`src/rtl/mbist_march_ctrl_if.sv`:
```
// Memory-under-test port bundle: the BIST controller is master, the memory is slave.
interface mbist_march_ctrl_if #(
  parameter int DATA_WIDTH = 8,
  parameter int ADDR_WIDTH = 4
);
   logic                  mem_write_read;
   logic [ADDR_WIDTH-1:0] mem_address;
   logic [DATA_WIDTH-1:0] mem_wdata;
   logic [DATA_WIDTH-1:0] mem_rdata;

   modport master (
      output mem_write_read,
      output mem_address,
      output mem_wdata,
      input  mem_rdata
   );

   modport slave (
      input  mem_write_read,
      input  mem_address,
      input  mem_wdata,
      output mem_rdata
   );
endinterface

```
`src/rtl/mbist_march_ctrl.sv`:
```
// March C- BIST sequencer for a single-port synchronous memory with two-cycle read latency.
// Records the first mismatch and counts all mismatches with a saturating counter.
module mbist_march_ctrl #(
   parameter int DATA_WIDTH = 8,
   parameter int ADDR_WIDTH = 4,
   parameter int LAST_ADDR  = 15,
   parameter int ERR_WIDTH  = 8
) (
   input  logic                  clk,
   input  logic                  rst_n,
   input  logic                  start,
   mbist_march_ctrl_if.master    mem,
   output logic                  busy,
   output logic                  done,
   output logic                  fail,
   output logic [ADDR_WIDTH-1:0] fail_addr,
   output logic [DATA_WIDTH-1:0] fail_expected,
   output logic [DATA_WIDTH-1:0] fail_data,
   output logic [ERR_WIDTH-1:0]  err_count
);

   typedef enum logic [1:0] {IDLE, RUN, DRAIN, DONE} state_t;

   localparam logic [ADDR_WIDTH-1:0] LAST = ADDR_WIDTH'(LAST_ADDR);
   localparam logic [DATA_WIDTH-1:0] ONES = '1;

   function automatic logic [ERR_WIDTH-1:0] sat_inc(input logic [ERR_WIDTH-1:0] v);
      return (v == '1) ? v : v + ERR_WIDTH'(1);
   endfunction

   state_t                state_q, state_d;
   logic [2:0]            elem_q, elem_d;
   logic                  op_q, op_d;
   logic [ADDR_WIDTH-1:0] addr_q, addr_d;
   logic [1:0]            drain_q, drain_d;
   logic                  clr;

   logic                  run, op_wr, last_op, down, addr_end;
   logic [DATA_WIDTH-1:0] op_data;

   logic                  wr_p0, rd_p0, vld_p1, vld_p2;
   logic [ADDR_WIDTH-1:0] addr_p0, addr_p1, addr_p2;
   logic [DATA_WIDTH-1:0] exp_p0, exp_p1, exp_p2;
   logic                  mism;

   // Op decode: op 0 of E1..E5 is a read, everything else writes.
   // Reads of E2/E4 expect ones; writes of E1/E3 store ones.
   assign run      = (state_q == RUN);
   assign op_wr    = (elem_q == 3'd0) || op_q;
   assign op_data  = op_wr ? (((elem_q == 3'd1) || (elem_q == 3'd3)) ? ONES : '0)
                           : (((elem_q == 3'd2) || (elem_q == 3'd4)) ? ONES : '0);
   assign last_op  = ((elem_q == 3'd0) || (elem_q == 3'd5)) ? 1'b1 : op_q;
   assign down     = (elem_q >= 3'd3);
   assign addr_end = down ? (addr_q == '0) : (addr_q == LAST);

   always_ff @(posedge clk or negedge rst_n) begin
      if (!rst_n) begin
         state_q <= IDLE;
         elem_q  <= '0;
         op_q    <= 1'b0;
         addr_q  <= '0;
         drain_q <= '0;
      end else begin
         state_q <= state_d;
         elem_q  <= elem_d;
         op_q    <= op_d;
         addr_q  <= addr_d;
         drain_q <= drain_d;
      end
   end

   always_comb begin
      state_d       = state_q;
      elem_d        = elem_q;
      op_d          = op_q;
      addr_d        = addr_q;
      drain_d       = drain_q;
      clr           = 1'b0;
      busy          = 1'b0;
      done          = 1'b0;
      mem.mem_wdata = (run && op_wr) ? op_data : '0;
      case (state_q)
         IDLE, DONE: begin
            done = (state_q == DONE);
            if (start) begin
               state_d = RUN;
               elem_d  = '0;
               op_d    = 1'b0;
               addr_d  = '0;
               clr     = 1'b1;
            end
         end
         RUN: begin
            busy = 1'b1;
            if (!last_op) begin
               op_d = 1'b1;
            end else if (!addr_end) begin
               op_d   = 1'b0;
               addr_d = down ? addr_q - ADDR_WIDTH'(1) : addr_q + ADDR_WIDTH'(1);
            end else if (elem_q == 3'd5) begin
               state_d = DRAIN;
               drain_d = '0;
            end else begin
               elem_d = elem_q + 3'd1;
               op_d   = 1'b0;
               addr_d = (elem_q >= 3'd2) ? LAST : '0;
            end
         end
         DRAIN: begin
            busy = 1'b1;
            if (drain_q == 2'd2) state_d = DONE;
            else                 drain_d = drain_q + 2'd1;
         end
         default: state_d = IDLE;
      endcase
   end

   // Command stage: write/read and address trail the write data by one cycle
   always_ff @(posedge clk or negedge rst_n) begin
      if (!rst_n) begin
         wr_p0   <= 1'b0;
         rd_p0   <= 1'b0;
         addr_p0 <= '0;
         exp_p0  <= '0;
      end else begin
         wr_p0   <= run && op_wr;
         rd_p0   <= run && !op_wr;
         addr_p0 <= run ? addr_q : '0;
         exp_p0  <= run ? op_data : '0;
      end
   end

   assign mem.mem_write_read = wr_p0;
   assign mem.mem_address    = addr_p0;

   // Read alignment stages p1/p2 match the memory's two-cycle read latency
   always_ff @(posedge clk or negedge rst_n) begin
      if (!rst_n) begin
         vld_p1  <= 1'b0;
         addr_p1 <= '0;
         exp_p1  <= '0;
         vld_p2  <= 1'b0;
         addr_p2 <= '0;
         exp_p2  <= '0;
      end else begin
         vld_p1  <= rd_p0;
         addr_p1 <= addr_p0;
         exp_p1  <= exp_p0;
         vld_p2  <= vld_p1;
         addr_p2 <= addr_p1;
         exp_p2  <= exp_p1;
      end
   end

   assign mism = vld_p2 && (mem.mem_rdata != exp_p2);

   // Compare stage: first mismatch is captured, later ones only counted
   always_ff @(posedge clk or negedge rst_n) begin
      if (!rst_n) begin
         fail          <= 1'b0;
         fail_addr     <= '0;
         fail_expected <= '0;
         fail_data     <= '0;
         err_count     <= '0;
      end else if (clr) begin
         fail          <= 1'b0;
         fail_addr     <= '0;
         fail_expected <= '0;
         fail_data     <= '0;
         err_count     <= '0;
      end else if (mism) begin
         err_count <= sat_inc(err_count);
         if (!fail) begin
            fail          <= 1'b1;
            fail_addr     <= addr_p2;
            fail_expected <= exp_p2;
            fail_data     <= mem.mem_rdata;
         end
      end
   end

endmodule
```
`src/flat_wrapper.sv`:
```
// flat-port wrapper written by rule: the top's interface ports become plain ports
module mbist_march_ctrl_flat 
#(
   parameter int DATA_WIDTH = 8,
   parameter int ADDR_WIDTH = 4,
   parameter int LAST_ADDR  = 15,
   parameter int ERR_WIDTH  = 8
)
  (clk, rst_n, start, busy, done, fail, fail_addr, fail_expected, fail_data, err_count, mem_mem_write_read, mem_mem_address, mem_mem_wdata, mem_mem_rdata);
  mbist_march_ctrl_if #(.DATA_WIDTH(DATA_WIDTH), .ADDR_WIDTH(ADDR_WIDTH)) mem_i ();
  input  logic clk;
  input  logic rst_n;
  input  logic start;
  output logic busy;
  output logic done;
  output logic fail;
  output logic [ADDR_WIDTH-1:0] fail_addr;
  output logic [DATA_WIDTH-1:0] fail_expected;
  output logic [DATA_WIDTH-1:0] fail_data;
  output logic [ERR_WIDTH-1:0] err_count;
  output wire logic [$bits(mem_i.mem_write_read)-1:0] mem_mem_write_read;
  output wire logic [$bits(mem_i.mem_address)-1:0] mem_mem_address;
  output wire logic [$bits(mem_i.mem_wdata)-1:0] mem_mem_wdata;
  input wire logic [$bits(mem_i.mem_rdata)-1:0] mem_mem_rdata;
  assign mem_mem_write_read = mem_i.mem_write_read;
  assign mem_mem_address = mem_i.mem_address;
  assign mem_mem_wdata = mem_i.mem_wdata;
  assign mem_i.mem_rdata = mem_mem_rdata;
  mbist_march_ctrl #(.DATA_WIDTH(DATA_WIDTH), .ADDR_WIDTH(ADDR_WIDTH), .LAST_ADDR(LAST_ADDR), .ERR_WIDTH(ERR_WIDTH)) u_core (.clk(clk), .rst_n(rst_n), .start(start), .mem(mem_i), .busy(busy), .done(done), .fail(fail), .fail_addr(fail_addr), .fail_expected(fail_expected), .fail_data(fail_data), .err_count(err_count));
endmodule
```
`config.mk`:
```
export PLATFORM = ihp-sg13g2
export DESIGN_NAME = mbist_march_ctrl_flat
export DESIGN_NICKNAME = d
export VERILOG_FILES = /design/src/rtl/mbist_march_ctrl_if.sv /design/src/rtl/mbist_march_ctrl.sv /design/src/flat_wrapper.sv
export SDC_FILE = /design/constraint.sdc
export NUM_CORES = 1
export LEC_CHECK = 0
export ABC_AREA = 1
export BUFFER_PORTS_ARGS = -buffer_cell sg13g2_buf_2
export CELL_PAD_IN_SITES_DETAIL_PLACEMENT = 1
export CELL_PAD_IN_SITES_GLOBAL_PLACEMENT = 2
export CORE_ASPECT_RATIO = 0.6
export CORE_MARGIN = 25
export CORE_UTILIZATION = 35
export CTS_CLUSTER_SIZE = 7
export DETAILED_ROUTE_END_ITERATION = 12
export MAX_ROUTING_LAYER = Metal4
export PLACE_DENSITY_LB_ADDON = 0.1
export SLEW_MARGIN = 20
export SYNTH_ARGS = -nofsm -noshare
export SYNTH_HDL_FRONTEND = slang
export SYNTH_SLANG_ARGS = --single-unit
```
`constraint.sdc`:
```
create_clock -name clk -period 1.25 [get_ports clk]
set_input_delay 0.25 -clock clk [delete_from_list [all_inputs] [get_ports clk]]
set_output_delay 0.25 -clock clk [all_outputs]
set_load 0.05 [all_outputs]
```
==> results of run 1 <==
routing by layer:
metal   routed length (um)  vias up  part of all wire (%)
Metal5                   0        -                     0
Metal4                   0        0                     0
Metal3                4180        0                    45
Metal2                5030      963                    55
Metal1                   -     1169                     -
metrics by stage:
stage               setup TNS, ps  total power, mW  hold slack, ps
floorplan                    -750             5.43             184
global placement                0             6.27             184
detailed placement              0             6.29             185
CTS                          -108             7.42             192
global route                 -210             8.12             195
finish                          0             7.65             190
kinds of logic after synthesis:
group,after synthesis,share of synthesized area (%)
DFF,53,56.0
xor gates and xnor gates,7,2.19
buffers and inverters,45,7.32
AOI/OAI and AO/OA,17,3.44
and+or+nand+nor,178,31.0
flip-flops by register name, summed over array words and instances, names as in the netlist, 2 cells and up:
signal,count
u_core.elem_q,3
u_core.err_count,8
u_core.drain_q,2
u_core.addr_p1,4
u_core.mem.mem_address,4
u_core.fail_addr,4
u_core.state_q,2
u_core.addr_q,4
u_core.addr_p2,4
u_core.fail_data,8
layout make-up:
cell class	count	share of cell area (%)
clock buffers	9	3.64
clock inverters	3	0.280
inverters	26	2.89
multi-input cells	202	29.7
flip-flops and latches	53	44.6
repair buffers	101	18.9
power by group:
part	internal (mW)	switching (mW)
logic	1.23	2.13
registers	3.14	0.204
clock network	0.537	0.412
total	4.91	2.74
final timing paths:
kind / from / to / slack [ps]
setup / recovery: u_core.elem_q[1] / mem_mem_wdata[3] / 50
setup reg to reg: u_core.err_count[2] / u_core.err_count[2] / 100
hold / removal: u_core.exp_p1[6] / u_core.exp_p2[6] / 190
hold reg to reg: u_core.exp_p1[6] / u_core.exp_p2[6] / 190
max in group asynchronous: rst_n / u_core.addr_p2[2] / 600
min in group asynchronous: rst_n / u_core.drain_q[0] / 350
cells in the mapped netlist, types with 5 or more instances:
master	count	area share, %
nand2_1	100	16
dfrbpq_1	53	56
nor2_1	26	4.1
nand3_1	23	4.5
inv_1	22	2.6
buf_1	15	2.3
o21ai_1	10	2.0
nor3_1	8	1.6
a21oi_1	6	1.2
xnor2_1	6	1.9
nand4_1	5	1.2
layout by cell type (no fill, tap or decap):
cell type,count
nor3_1,7
nor2b_1,3
o21ai_1,10
nand3b_1,2
nand4_1,5
nand2_1,100
buf_1,31
inv_4,1
buf_8,23
nand2b_1,1
inv_8,1
nand3_1,23
nor2b_2,1
nor3_2,4
dfrbpq_2,4
nor2_1,21
buf_16,1
buf_2,55
a21oi_1,5
dfrbpq_1,49
inv_2,5
xnor2_1,6
nor2_2,8
xor2_1,1
a21oi_2,2
inv_1,22
nand2_2,3
repair_timing:
| item | 4_1_cts | 5_1_grt |
|---|---|---|
| setup buffers | 2 | 10 |
| pin swaps | 2 | 7 |
| endpoints found under the setup margin | 8 | 23 |
| gates resized for setup | 12 | 23 |
| hold buffers | 0 | 0 |
| gates cloned | 0 | 0 |
==> out/metrics.cfg, run 1 <==
[global_routing]
antenna_found_initial=0
grt.busiest_layer=Metal2
grt_overflow=0
use_metal2_pct=10.8
metal4_usage_pct=0
grt_max_degree=9
grt_pass1_vias=2371
use_metal3_pct=7.72
track_usage_pct=6.30
grt_pass1_wl_mm=14.5

[cells_and_area]
stdcell_count=394
regArea_sq_um=2600
stdcell_area_sq_um=5830
drive_gt1_share_pct=27.4
utilization_pct=45.4
fillers=896
multi_input_area_sq_um=1730
final_nets=404
diodes=0
area_growth_pct=25.8

[setup_path]
cp.depth=7
required_ps=1000
crit_family=simple AND/OR/NAND/NOR gates
crit_path_end_kind=output port
path_class=flip-flop to output port
cp_max_fo=8
path_buf_inv=3
critPathSlowestCell=dfrbpq_2
worst_setup_path_start_kind=flip-flop
worstPathCellList=nor2_2 > nor2_2 > nor2_2 > inv_2 > nor3_2 > buf_8 > buf_8
critPathArrivalTime_ps=950
r2r_cells=6
critPathMaxStageDelay_ps=210
crit_top_cell=nor2_2

[sta]
worst_pin_slew_ps=263
finalHoldViolCount=0
rsz0062_at_grt=yes
fin_skew_ps=2.67
setup_viol=0
drv_slew=0
relSlewSlack_pct=89.5
drv_fanout=0
fin_crit_sh_pct=95.9
fmax_mhz=834
period_needed_ps=1200
worst_slack_ps=51.4

[routing]
wl_per_cell_um=23.4
drtAntennaViolNets=0
dr.pass1.iters=4
drc=0
via_count=2132
drtIter0Drc=102
viasPerCell=5.41
drt_wl_total_mm=9.21

[synthesis]
ys_ff_latch=53
synth.net_count=311
synthCells=300
syn_area_sq_um=4640
seq_area_frac_synth_pct=56.0
ys_warn_count=1
syn_area_per_cell_sq_um=15.5
synth_top_flop_cell=dfrbpq_1
synthDistinctLibCells=25

[clock_network]
numCtsBuffers=9
cts_tree=built
cts-root-buf=buf_8
h-tree-depth=3
clkSinkCount=53
clk_latency_ps=170
cts.clk_slew.worst_paths_ps=30
cts_max_path_buffers=2

[floorplanning]
coreArea_sq_um=12900
start_util_pct=36.1
ios=55
die_y_um=139
fp-row-count=23
taps=0
die_width_um=199
die_area_sq_um=27600

[pwr]
ir_drop_mv=33.1
power_leakage_nw=441
cellPowerDensity_nw_per_um2=1310

[min_path]
holdPathStages=0
hp-class=flip-flop to flip-flop

[placed_design]
io_buffers=54
dp_hpwl_mm=7.35
gp_congestion=0.618
dp_slack_ps=23.2
place_inst=370
placed_cell_area_sq_um=5300

[flow_run]
drv_cap=0

[status]
status=finished clean

(Power assumes the default switching activity.)
==> run 2, diff against run 1 <==
==> constraint.sdc (replaced) <==
create_clock -name clk -period 1.25 [get_ports clk]
set_input_delay 0.25 -clock clk [delete_from_list [all_inputs] [get_ports clk]]
set_output_delay 0.25 -clock clk [all_outputs]
set_load 0.1 [all_outputs]
==> out/metrics.cfg, run 2 (synthesized netlist as in run 1, its figures left out) <==
[status]
status=complete, but fails checks
violations=negative setup slack

[sta]
worst_slack_ps=-7.73
fin_skew_ps=5.10
period_needed_ps=1260
rsz0062_at_grt=yes
setup_viol=8
worst_pin_slew_ps=224
tns_ps=-49.9
fin_crit_sh_pct=101
finalHoldViolCount=0
drv_fanout=0
relSlewSlack_pct=91.1
drv_slew=0
fmax_mhz=795

[global_routing]
use_metal3_pct=7.83
use_metal2_pct=12.0
grt_overflow=0
grt_max_degree=9
grt_pass1_vias=2410
metal4_usage_pct=0
track_usage_pct=6.71
grt.busiest_layer=Metal2
grt_pass1_wl_mm=15.3
antenna_found_initial=0

[clock_network]
cts_tree=built
cts_max_path_buffers=2
h-tree-depth=3
cts-root-buf=buf_8
numCtsBuffers=9
cts.clk_slew.worst_paths_ps=30
clk_latency_ps=180
clkSinkCount=53

[routing]
drt_wl_total_mm=9.61
via_count=2163
drtIter0Drc=78
viasPerCell=5.34
drc=0
drtAntennaViolNets=0
dr.pass1.iters=4
wl_per_cell_um=23.7

[placed_design]
io_buffers=54
dp_slack_ps=30.6
placed_cell_area_sq_um=5560
place_inst=368
dp_hpwl_mm=7.51
gp_congestion=0.621

[setup_path]
crit_top_cell=nor2_2
critPathMaxStageDelay_ps=200
critPathSlowestCell=dfrbpq_2
cp_max_fo=8
crit_family=simple AND/OR/NAND/NOR gates
required_ps=1000
path_buf_inv=3
crit_path_end_kind=output port
critPathArrivalTime_ps=1010
worst_setup_path_start_kind=flip-flop
worstPathCellList=nor2_2 > nor2_2 > nor2_2 > inv_2 > nor3_2 > buf_8 > buf_16
path_class=flip-flop to output port

[pwr]
ir_drop_mv=16.1
power_leakage_nw=427
cellPowerDensity_nw_per_um2=1520

[floorplanning]
coreArea_sq_um=12900
die_width_um=199
die_y_um=139
fp-row-count=23
die_area_sq_um=27600
start_util_pct=36.1
ios=55
taps=0

[cells_and_area]
drive_gt1_share_pct=28.9
fillers=900
final_nets=412
stdcell_count=405
final_common_cell=nand2_1
top_regs=u_core.err_count: 8 flops, u_core.fail_data: 8 flops
diodes=0
utilization_pct=47.2
area_growth_pct=30.8
layout_common_cells=nand2_1 (99), buf_2 (59), dfrbpq_1 (44)
stdcell_area_sq_um=6070

[min_path]
hp-class=flip-flop to flip-flop

[flow_run]
drv_cap=0

[run 2: repair_timing]
item	in CTS	in global routing
setup buffers	15	9
setup endpoints to repair	8	32
hold buffers	0	0
gates resized for setup	5	19
pin swaps	5	12
[run 2: stage by stage]
stage	power (mW)	hold WS (ps)
4_1_cts	9.13	189
5_1_grt	9.63	188
3_3_place_gp	7.95	184
2_1_floorplan	6.53	184
3_5_place_dp	8.00	186
6_report	9.20	188
[run 2: final cells by class]
cell class / count / area, sq um / share of cell area, %
flip-flops and latches: 53 / 2610 / 43.1
multi-input cells: 202 / 1730 / 28.5
repair buffers: 109 / 1310 / 21.6
clock inverters: 3 / 16.3 / 0.269
clock buffers: 12 / 234 / 3.86
inverters: 26 / 165 / 2.72
[run 2: final timing paths]
check                                   from                  end  slack [ps]  cells after the start
max                         u_core.elem_q[1]     mem_mem_wdata[1]          -8                      7
min                            u_core.vld_p1        u_core.vld_p2         190                      0
max reg2reg                u_core.state_q[1]  u_core.fail_data[4]          90                     11
min reg2reg                    u_core.vld_p1        u_core.vld_p2         190                      0
max in group asynchronous              rst_n  u_core.fail_data[0]         520                      3
min in group asynchronous              rst_n     u_core.elem_q[2]         350                      1
[run 2: worst register-to-register path, delay by kind of cell (launching register included)]
kind	cells	stage delay, ps
buffers and inverters	6	440
flip-flops	1	210
AND/OR/NAND/NOR	5	390
[run 2: routing by layer]
metal   share of wire (%)  routed length, um  vias to the layer above
Metal5                  0                  0                        -
Metal4                1.1                104                        0
Metal2                 55               5250                      967
Metal1                  -                  -                     1188
Metal3                 44               4260                        8
[run 2: where the power goes]
| group | switching (mW) | internal (mW) |
|---|---|---|
| Sequential | 0.213 | 3.15 |
| Combinational | 3.26 | 1.59 |
| Clock | 0.418 | 0.564 |
==> run 3, diff against run 2 <==
--- a/config.mk
+++ b/config.mk
@@ -11,7 +11,8 @@
 export CELL_PAD_IN_SITES_GLOBAL_PLACEMENT = 2
 export CORE_ASPECT_RATIO = 0.6
 export CORE_MARGIN = 25
-export CORE_UTILIZATION = 35
+export CORE_UTILIZATION = 39
+export CTS_BUF_LIST = sg13g2_buf_4 sg13g2_buf_8
 export CTS_CLUSTER_SIZE = 7
 export DETAILED_ROUTE_END_ITERATION = 12
 export MAX_ROUTING_LAYER = Metal4
==> constraint.sdc (replaced) <==
create_clock -name clk -period 1.45 [get_ports clk]
set_input_delay 0.29 -clock clk [delete_from_list [all_inputs] [get_ports clk]]
set_output_delay 0.29 -clock clk [all_outputs]
set_load 0.1 [all_outputs]
==> out/metrics.cfg, run 3 (synthesized netlist as in run 1, its figures left out) <==
[sta]
fmax_mhz=750
fin_skew_ps=4.73
period_needed_ps=1330
tns_ps=0
setup_viol=0
finalHoldViolCount=0
fin_crit_sh_pct=91.9
drv_slew=0
drv_fanout=0
worst_pin_slew_ps=292
relSlewSlack_pct=88.3

[placed_design]
gp_congestion=0.688
dp_hpwl_mm=7.62
io_buffers=54
placed_cell_area_sq_um=5450

[floorplanning]
fp-row-count=21
ios=55
coreArea_sq_um=11100
die_area_sq_um=25600
taps=0
die_width_um=191
die_y_um=134
start_util_pct=41.7

[global_routing]
grt_pass1_wl_mm=15.0
grt_overflow=0
antenna_found_initial=0
grt_max_degree=9
grt_pass1_vias=2314
track_usage_pct=7.23

[clock_network]
h-tree-depth=3
cts-root-buf=buf_8
cts.clk_slew.worst_paths_ps=30
cts_hold_buf=0
clkSinkCount=53
cts_max_path_buffers=2
cts_tree=built
clk_latency_ps=180
numCtsBuffers=9

[pwr]
cellPowerDensity_nw_per_um2=1330
ir_drop_mv=16.0
power_mw=7.66
power_leakage_nw=342

[routing]
routed.top_layer=Metal4
drtAntennaViolNets=0
drtIter0Drc=90
wl_per_cell_um=25.7
drt_wl_total_mm=9.62
dr.pass1.iters=4
drc=0
wl_metal3_mm=5.08
viasPerCell=5.59
wl_metal2_mm=4.51
metal4_length_um=25
via_count=2091

[setup_path]
critPathArrivalTime_ps=1040
worst_setup_path_start_kind=flip-flop
required_ps=1160
path_class=flip-flop to output port
crit_path_end_kind=output port
cp_max_fo=8

[cells_and_area]
layout_common_cells=nand2_1 (100), dfrbpq_1 (50), buf_2 (46)
area_growth_pct=24.1
final_nets=384
diodes=0
fillers=758
top_regs=u_core.err_count: 8 flops, u_core.fail_data: 8 flops
drive_gt1_share_pct=23.8
final_common_cell=nand2_1
stdcell_area_sq_um=5750

[min_path]
hp-class=flip-flop to flip-flop

[flow_run]
drv_cap=0

[status]
status=finished clean

-- run 3: cell count changes in the layout (fill, tap and decap cells not counted) --
cell	before	now
buf_2	59	46
dfrbpq_1	44	50
nand2_2	4	3
inv_1	22	25
nand2_1	99	100
dfrbpq_2	9	3
nor2_2	8	5
buf_1	38	22
inv_2	6	3
nor2_1	21	24
buf_8	15	13
-- run 3: where the power goes --
part / switching [mW] / internal [mW] / total, mW
sequential: 0.200 / 2.71 / 2.91
clock: 0.356 / 0.463 / 0.819
combinational: 2.73 / 1.20 / 3.94
total: 3.29 / 4.37 / 7.66
-- run 3: cell type report --
| class | instances | area, sq um | area share, % |
|---|---|---|---|
| clock buffers | 9 | 212 | 3.69 |
| clock inverters | 3 | 16.3 | 0.284 |
| inverters | 26 | 160 | 2.78 |
| multi-input cells | 202 | 1710 | 29.8 |
| flip-flops and latches | 53 | 2600 | 45.2 |
| repair buffers | 81 | 1050 | 18.2 |
-- run 3: per-stage QoR --
step	hold WS, ps	worst slack (ps)	utilization, %	cells
global placement	185	166	49.0	354
finish	192	117	51.7	374
floorplan	184	-285	-	300
CTS	193	7.20	51.0	366
detailed placement	185	152	49.0	354
global route	197	-8.00	51.7	374
-- run 3: routing by layer --
metal	vias to the layer above	global-route usage [%]
Metal5	-	-
Metal4	0	0
Metal3	9	9.59
Metal2	956	11.4
Metal1	1126	-
-- run 3: final timing paths --
path                             startpoint                 to  slack, ps  cells after the start
setup / recovery           u_core.elem_q[2]   mem_mem_wdata[1]        120                      7
hold / removal             u_core.exp_p0[6]   u_core.exp_p1[6]        190                      0
setup reg to reg           u_core.elem_q[1]   u_core.addr_q[2]        170                     11
hold reg to reg            u_core.exp_p0[6]   u_core.exp_p1[6]        190                      0
max in group asynchronous             rst_n  u_core.state_q[1]        680                      3
min in group asynchronous             rst_n   u_core.elem_q[1]        340                      1
-- run 3: critical path: stages (launching register included) --
cell      delay [ps]
dfrbpq_2         220
nor2_2            80
nor2_2            50
nor2_2            70
inv_1             60
nor3_2           110
buf_8            150
buf_16           110
-- run 3: timing repair --
action	in CTS	in global routing
setup buffers	0	8
resized for setup	1	4
pin swaps	0	3
setup endpoints to repair	2	8
